File: src/rtl/clock_pkg.sv
// Shared alarm FSM state encoding and time-of-day limits.
// Latency: n/a (types and constants only).
// Backpressure: n/a.
package clock_pkg;

   typedef enum logic [1:0] {
      DISARMED = 2'd0,
      ARMED    = 2'd1,
      RINGING  = 2'd2,
      SNOOZE   = 2'd3
   } alarm_state_t;

   localparam logic [5:0] MAX_MIN     = 6'd59;
   localparam logic [5:0] MAX_HOUR    = 6'd23;
   localparam int         SEC_PER_MIN = 60;

endpackage

File: src/rtl/btn_edge.sv
// Rising-edge detector for one debounced level button.
// Latency: pulse is combinational off the stored history; consumers act on the next clk.
// Backpressure: none; history resets to 1 so a button held through reset never fires.
module btn_edge (
   input  logic clk,
   input  logic rst_n,
   input  logic btn,
   output logic rise
);

   logic btn_q;

   always_ff @(posedge clk or negedge rst_n) begin
      if (!rst_n) btn_q <= 1'b1;
      else        btn_q <= btn;
   end

   assign rise = btn & ~btn_q;

endmodule

File: src/rtl/alarm_controller.sv
// Alarm clock controller: alarm time edit, arm/ring/snooze FSM and buzzer blink.
// Latency: button edges and the match trigger take effect on the next clk.
// Backpressure: none; a state-leaving button wins over a coincident tick_1s.
module alarm_controller
   import clock_pkg::*;
#(
   parameter int SNOOZE_MIN     = 5,
   parameter int RING_TIMEOUT_S = 60
) (
   input  logic       clk,
   input  logic       rst_n,
   input  logic       tick_1s,
   input  logic [5:0] cur_hour,
   input  logic [5:0] cur_min,
   input  logic [5:0] cur_sec,
   input  logic       set_en,
   input  logic       pos,
   input  logic       btn_up,
   input  logic       btn_down,
   input  logic       btn_arm,
   input  logic       btn_snooze,
   input  logic       btn_dismiss,
   output logic [5:0] alarm_hour,
   output logic [5:0] alarm_min,
   output logic       armed,
   output logic       ringing,
   output logic       snoozing,
   output logic       buzzer
);

   localparam logic [7:0]  RING_LAST   = 8'(RING_TIMEOUT_S - 1);
   localparam logic [10:0] SNOOZE_LOAD = 11'(SNOOZE_MIN * SEC_PER_MIN);

   logic up_e, down_e, arm_e, snz_e, dis_e;

   btn_edge u_up  (.clk(clk), .rst_n(rst_n), .btn(btn_up),      .rise(up_e));
   btn_edge u_dn  (.clk(clk), .rst_n(rst_n), .btn(btn_down),    .rise(down_e));
   btn_edge u_arm (.clk(clk), .rst_n(rst_n), .btn(btn_arm),     .rise(arm_e));
   btn_edge u_snz (.clk(clk), .rst_n(rst_n), .btn(btn_snooze),  .rise(snz_e));
   btn_edge u_dis (.clk(clk), .rst_n(rst_n), .btn(btn_dismiss), .rise(dis_e));

   alarm_state_t state;
   logic [7:0]   ring_cnt;
   logic [10:0]  snooze_cnt;
   logic         blink;
   logic         match_q;
   logic         match;
   logic         trigger;
   logic         edit_ok;
   logic         inc;
   logic         dec;

   assign edit_ok = set_en && (state == DISARMED || state == ARMED);
   assign inc     = up_e & ~down_e;
   assign dec     = down_e & ~up_e;

   always_ff @(posedge clk or negedge rst_n) begin
      if (!rst_n) begin
         alarm_hour <= 6'd0;
         alarm_min  <= 6'd0;
      end else if (edit_ok) begin
         if (!pos) begin
            if (inc)      alarm_min <= (alarm_min == MAX_MIN) ? 6'd0 : alarm_min + 6'd1;
            else if (dec) alarm_min <= (alarm_min == 6'd0) ? MAX_MIN : alarm_min - 6'd1;
         end else begin
            if (inc)      alarm_hour <= (alarm_hour == MAX_HOUR) ? 6'd0 : alarm_hour + 6'd1;
            else if (dec) alarm_hour <= (alarm_hour == 6'd0) ? MAX_HOUR : alarm_hour - 6'd1;
         end
      end
   end

   // match_q tracks even while editing, so a match created by an edit never fires later
   assign match   = (cur_hour == alarm_hour) && (cur_min == alarm_min) && (cur_sec == 6'd0);
   assign trigger = match & ~match_q;

   always_ff @(posedge clk or negedge rst_n) begin
      if (!rst_n) begin
         state      <= DISARMED;
         ring_cnt   <= 8'd0;
         snooze_cnt <= 11'd0;
         blink      <= 1'b0;
         match_q    <= 1'b1;
      end else begin
         match_q <= match;
         case (state)
            DISARMED: begin
               if (arm_e) state <= ARMED;
            end
            ARMED: begin
               if (arm_e) begin
                  state <= DISARMED;
               end else if (trigger && !set_en) begin
                  state    <= RINGING;
                  ring_cnt <= 8'd0;
                  blink    <= 1'b1;
               end
            end
            RINGING: begin
               if (arm_e) begin
                  state <= DISARMED;
               end else if (dis_e) begin
                  state <= ARMED;
               end else if (snz_e) begin
                  state      <= SNOOZE;
                  snooze_cnt <= SNOOZE_LOAD;
               end else if (tick_1s) begin
                  if (ring_cnt == RING_LAST) state <= ARMED;
                  ring_cnt <= ring_cnt + 8'd1;
                  blink    <= ~blink;
               end
            end
            SNOOZE: begin
               if (arm_e) begin
                  state <= DISARMED;
               end else if (dis_e) begin
                  state <= ARMED;
               end else if (tick_1s) begin
                  if (snooze_cnt <= 11'd1) begin
                     state      <= RINGING;
                     snooze_cnt <= 11'd0;
                     ring_cnt   <= 8'd0;
                     blink      <= 1'b1;
                  end else begin
                     snooze_cnt <= snooze_cnt - 11'd1;
                  end
               end
            end
            default: state <= DISARMED;
         endcase
      end
   end

   assign armed    = (state != DISARMED);
   assign ringing  = (state == RINGING);
   assign snoozing = (state == SNOOZE);
   assign buzzer   = ringing & blink;

endmodule

File: config.mk
export PLATFORM = asap7
export DESIGN_NAME = alarm_controller
export DESIGN_NICKNAME = d
export VERILOG_FILES = /design/src/rtl/clock_pkg.sv /design/src/rtl/btn_edge.sv /design/src/rtl/alarm_controller.sv
export SDC_FILE = /design/constraint.sdc
export NUM_CORES = 1
export LEC_CHECK = 0
export BUFFER_PORTS_ARGS = -buffer_cell BUFx2_ASAP7_75t_R
export CAP_MARGIN = 20
export CELL_PAD_IN_SITES_DETAIL_PLACEMENT = 1
export CELL_PAD_IN_SITES_GLOBAL_PLACEMENT = 2
export CORE_MARGIN = 1
export CORE_UTILIZATION = 42
export CORNER = TC
export CTS_CLUSTER_DIAMETER = 10
export CTS_CLUSTER_SIZE = 20
export DETAILED_ROUTE_END_ITERATION = 10
export HOLD_SLACK_MARGIN = 15.0
export PLACE_DENSITY_LB_ADDON = 0.1
export SLEW_MARGIN = 0
export SYNTH_ARGS = -nofsm -noshare
export SYNTH_HDL_FRONTEND = slang
export SYNTH_SLANG_ARGS = --single-unit
File: constraint.sdc
# times in ps, capacitances in fF
create_clock -name clk -period 570 [get_ports clk]
set_input_delay 114 -clock clk [delete_from_list [all_inputs] [get_ports clk]]
set_output_delay 114 -clock clk [all_outputs]
set_load 1 [all_outputs]
* Yosys cells after proc, flatten, opt, wreduce, memory -nomap -nowiden
Index checks and enable logic that the tools add are counted.
Word-level totals: flip-flop bits (word level) 40, input port bits 28, output and inout bits 16, word-level logic and storage cells 133
Cells by class: $add $sub $neg 6, magnitude comparators 1, equal/unequal tests 25, mux-type cells 51, bitwise gates (word level) 19, reductions and logical operators 19
Operators with widths (number):
- 8-bit 2-to-1 mux | 10
- 11-bit 2-to-1 mux | 7
- 6-bit 2-to-1 mux | 8
- 2-bit 2-to-1 mux | 12
- 8-bit one-hot mux with 3 select lines | 1
- 11-bit one-hot mux with 2 select lines | 1
- 6-bit zero test | 3
- 2-bit inequality test, second input constant | 9
- 6-bit by 1-bit adder with 6-bit output, second input constant | 2
- 6-bit == test | 2
- 6-bit by 1-bit subtractor with 6-bit output, second input constant | 2
- 11-bit by 1-bit <= comparator with 1-bit output, second input constant | 1
- 11-bit AND reduction | 1
- 11-bit by 1-bit subtractor with 11-bit output, second input constant | 1
- 1-bit 2-to-1 mux | 10
- 1-bit NOT | 10
- 1-bit AND | 9
- 8-bit by 1-bit adder with 8-bit output, second input constant | 1
- 8-bit by 6-bit == test with 1-bit output, second input constant | 1
- 2-bit one-hot mux with 4 select lines | 1
- 7-bit AND reduction | 1
- 6-bit by 5-bit == test with 1-bit output, second input constant | 1
- 6-bit == test, second input constant | 1
- 2-bit by 1-bit inequality test with 1-bit output, second input constant | 3
- other kinds (16) | 23

* Depth between registers and ports, before layout
word-level depth 8, depth in mapped cells 7, mapped depth without buffers 6

* Hierarchy
From an unflattened synthesis, not the netlist that was laid out.
Unflattened totals: cells, all modules 313, area, all modules 42.326 um2
By module, submodules not included:
- alarm_controller | times used 1, cells each 298, area an instance 39.483 um2, sequential area each 13.268 um2
- btn_edge | times used 5, cells each 3, area an instance 0.569 um2, sequential area each 0.379 um2

* Worst setup path after synthesis
Ideal clock, no wire load.
path kind in2reg, start point in btn_up, end point reg alarm_hour[5], setup time 19.6 ps, data arrival time 293.6 ps, required time 550.4 ps, slack 256.8 ps, stages on the path 7, buffers on the path 1, cell sequence NAND2x1 AND3x1 OA211x2 BUFx2 AND4x1 XNOR2x2 NOR2x1
On the way: cells in the longest elaborated chain, start to end 5, elaborated cells on any way between the ends 7, classes of those cells 1 x mux; 4 x bitwise; 2 x reduce/logical
Ends and longest elaborated chain:
- start, declared | RTL line alarm_controller.sv:18 | input logic btn_up,
- 1-bit AND (*) | RTL line btn_edge.sv:18 | assign rise = btn & ~btn_q;
- 1-bit NOT | RTL line alarm_controller.sv:55 | assign dec = down_e & ~up_e;
- 1-bit AND | RTL line alarm_controller.sv:55
- 2-bit nonzero test (no source line)
- 3-bit AND reduction (no source line)
- end signal, assigned | RTL line alarm_controller.sv:66 | if (inc) alarm_hour <= (alarm_hour == MAX_HOUR) ? 6'd0 : alarm_hour + 6'd1;
- end signal, assigned | RTL line alarm_controller.sv:67 | else if (dec) alarm_hour <= (alarm_hour == 6'd0) ? MAX_HOUR : alarm_hour - 6'd1;
- end, declared | RTL line alarm_controller.sv:23 | output logic [5:0] alarm_hour,
Every way passes the cells marked *; elsewhere a longest branch is shown, timed or not. A chain may end at the register's enable or synchronous reset.

* Final worst setup path
start point reg state[1], end point out ringing
On the way: cells in the longest elaborated chain, start to end 1
Ends and longest elaborated chain:
- start, declared | RTL line alarm_controller.sv:42 | alarm_state_t state;
- start signal, assigned | RTL line alarm_controller.sv:78 | state <= DISARMED;
- start signal, assigned | RTL line alarm_controller.sv:87 | if (arm_e) state <= ARMED;
- start signal, assigned | RTL line alarm_controller.sv:91 | state <= DISARMED;
- 2-bit == test | RTL line alarm_controller.sv:134 | assign ringing = (state == RINGING);
- end, declared | RTL line alarm_controller.sv:26 | output logic ringing,
Every way passes these cells.

==> results.py <==
metrics = {
    "worst_setup_path": {
        "worstPathRequired_ps": 456,
        "critPathArrivalTime_ps": 286,
        "crit_chain": "INVx1 > AND2x2 > BUFx2",
        "setup.worst_path.end_class": "primary output",
        "ff2ff_setup_slack_ps": 216,
        "start_kind": "flop",
        "timing.rr.start": "state[0]",
        "worstPathMaxFanout": 13,
        "cp-startpoint": "state[1]",
        "reg2reg_to": "snooze_cnt[4]",
        "slowest_delay_ps": 113,
        "critPathKind": "reg -> out",
        "cpMaxStageDelayCell": "DFFASRHQNx1",
        "reg2reg_depth": 6,
    },
    "synth": {
        "yosysUniqueCellTypes": 39,
        "syn_area_per_cell_sq_um": 0.138,
        "synthAdderAreaFrac": 0,
        "synth-seq-area-share": 0.381,
        "netlist_instances": 289,
        "synth_area_sq_um": 39.8,
        "yosys_warnings": 1,
        "synth_compound_area_frac": 0.235,
        "synth_comb_area_leader": "simple AND/OR/NAND/NOR gates",
        "yosysTopAreaCell": "DFFASRHQNx1",
        "yosys_register_bits": 40,
        "async_reset_ff_frac": 1.00,
        "ys_top_cells_by_area": "DFFASRHQNx1, AO21x1, XNOR2x2",
        "synthXorXnorAreaFrac": 0.0816,
        "synth_simple_gate_area_frac": 0.238,
        "synth_top_cell_area_share": 0.381,
        "synth-main-ff-cell": "DFFASRHQNx1",
    },
    "cts": {
        "clk_latency_ps": 55,
        "cts_buffers": 5,
        "root_buffer": "BUFx2",
        "numClockSinks": 40,
        "ctsResizeCount": 0,
        "cts_max_level": 2,
        "cts_hold_buf": 0,
        "clockBufferDepth": 2,
        "cts_setup_buffers": 0,
        "clkTransAtPathRegs_ps": 39,
        "cts_tree": "done",
    },
    "floorplan": {
        "die_width_um": 11.7,
        "num_io_pins": 44,
        "core.rowCount": 35,
        "core_sq_um": 91.3,
        "dieArea_sq_um": 138,
        "start_util": 0.436,
        "die_y_um": 11.7,
    },
    "finish": {
        "drive_above_1_share": 0.298,
        "n_antenna_cell": 0,
        "area_growth_syn_to_layout_pct": 16.2,
        "design_area_sq_um": 46.3,
        "nets": 393,
        "final_common_cell": "BUFx2",
        "final_cell_mix": "BUFx2, DFFASRHQNx1, TIEHIx1, AO21x1, INVx1",
    },
    "timing": {
        "relSlewSlack": 0.380,
        "setup_viol": 0,
        "finClkSkew_ps": 4.90,
        "layout_worst_path_cycle_share": 0.703,
        "worst_slew_pin_slew_ps": 199,
        "clock.fmax_mhz": 2500,
        "rsz0062_at_grt": "no",
        "drv_slew": 0,
        "fin_crit_ps": 400,
        "hold_viol": 0,
        "fin_tns_setup_ps": 0,
    },
    "power": {
        "cellLeakagePower_uw": 0.0310,
        "vdd_drop_max_v": 0.00211,
        "p_per_area_nw_per_um2": 8460,
    },
    "place": {
        "dp_hpwl_um": 618,
        "io_buffers": 43,
        "place_area_sq_um": 45.6,
        "gp_congestion": 0.552,
    },
    "global_route": {
        "grt_pass1_wl_mm": 1.36,
        "grt_usage": 0.0758,
        "grt_pass1_vias": 2885,
        "grt_remaining_overflow": 0,
        "grt_max_degree": 41,
    },
    "drt": {
        "vias_per_cell": 6.78,
        "drc_errors": 0,
        "routed_wl_um": 830,
        "firstDrtPassIters": 3,
        "drt_iter0_markers": 65,
        "vias": 2957,
        "routedWlPerCell_um": 1.90,
        "ant_nets": 0,
    },
    "min_path": {
        "whs_path_depth": 1,
        "hp-class": "in -> reg",
        "holdPathEnd": "u_up.btn_q",
        "holdCritStartpoint": "btn_up",
    },
    "status": {
        "outcome": "complete, no violations",
    },
    "run": {
        "cap_violations": 0,
    },
}
-- metal layers --
metal,routed length (um),global-route usage,vias up
M2,345,0.171,1673
M5,31,0.0242,0
M4,53,0.0263,30
M6,0,0,0
M7,0,0,-
M1,-,-,1132
M3,400,0.150,122
-- sequential cells by signal, indices dropped and copies added, names as in the netlist --
signal / cells
snooze_cnt: 11
alarm_hour: 6
alarm_min: 6
u_up.btn_q: 1
u_snz.btn_q: 1
blink: 1
u_arm.btn_q: 1
ring_cnt: 8
state: 2
match_q: 1
u_dn.btn_q: 1
u_dis.btn_q: 1
-- cell usage after synthesis, drive strengths merged (6+ instances only) --
cell type	count
OR4	6
AOI21	7
AO21	32
NOR2	15
OR3	10
XNOR2	18
NAND2	16
BUF	13
AND4	10
AND2	11
OA21	13
AND3	21
INV	31
DFFASRHQN	40
OAI22	6
-- cell families (layout without fill, tap and decap cells) --
group	after synthesis	in the layout
DFF	40	40
xor gates and xnor gates	20	20
buffers and inverters	44	82
AOI/OAI and AO/OA	84	84
other	1	40
and+or+nand+nor	100	100
-- metrics by stage --
stage / worst slack (ps) / util / hold WS [ps] / total power (uW) / cells
after CTS: 166 / 0.507 / 52.7 / 393 / 436
final: 170 / 0.507 / 54.9 / 391 / 436
after detailed placement: 203 / 0.499 / 58.3 / 348 / 428
after floorplan: 257 / - / 56.1 / 315 / 328
after global routing: 152 / 0.507 / 48.4 / 409 / 436
after global placement: 209 / 0.499 / 57.2 / 347 / 428
-- how the worst max path moves through the flow --
stage | slack (ps) | end | cells past startpoint
CTS | 166 | ringing | 3
floorplan | 257 | alarm_hour[5] | 7
detailed placement | 203 | alarm_hour[5] | 7
global route | 152 | ringing | 3
finish | 170 | ringing | 3
global placement | 209 | alarm_hour[5] | 7
-- report_power, final --
part	total, uW	switching [uW]	internal, uW
clock	47.1	28.3	18.7
sequential	149	48.8	100
combinational	195	92.4	103
-- layout make-up --
type                            count  area, sq um
Timing Repair Buffer               43         3.13
Clock inverter                      1       0.0729
Tap cell                           70         2.04
Fill cell                         642         45.1
Tie cell                           40         1.75
Multi-Input combinational cell    204         22.1
Inverter                           31         1.39
Sequential cell                    40         15.2
Clock buffer                        7        0.642
-- critical path, delay by kind of cell, from the launching register on --
family                 cells  cell delay, ps
buffers and inverters      2              71
and+or+nand+nor            1              45
DFF                        1             113
Note: power is estimated with default switching activity, not from simulation.
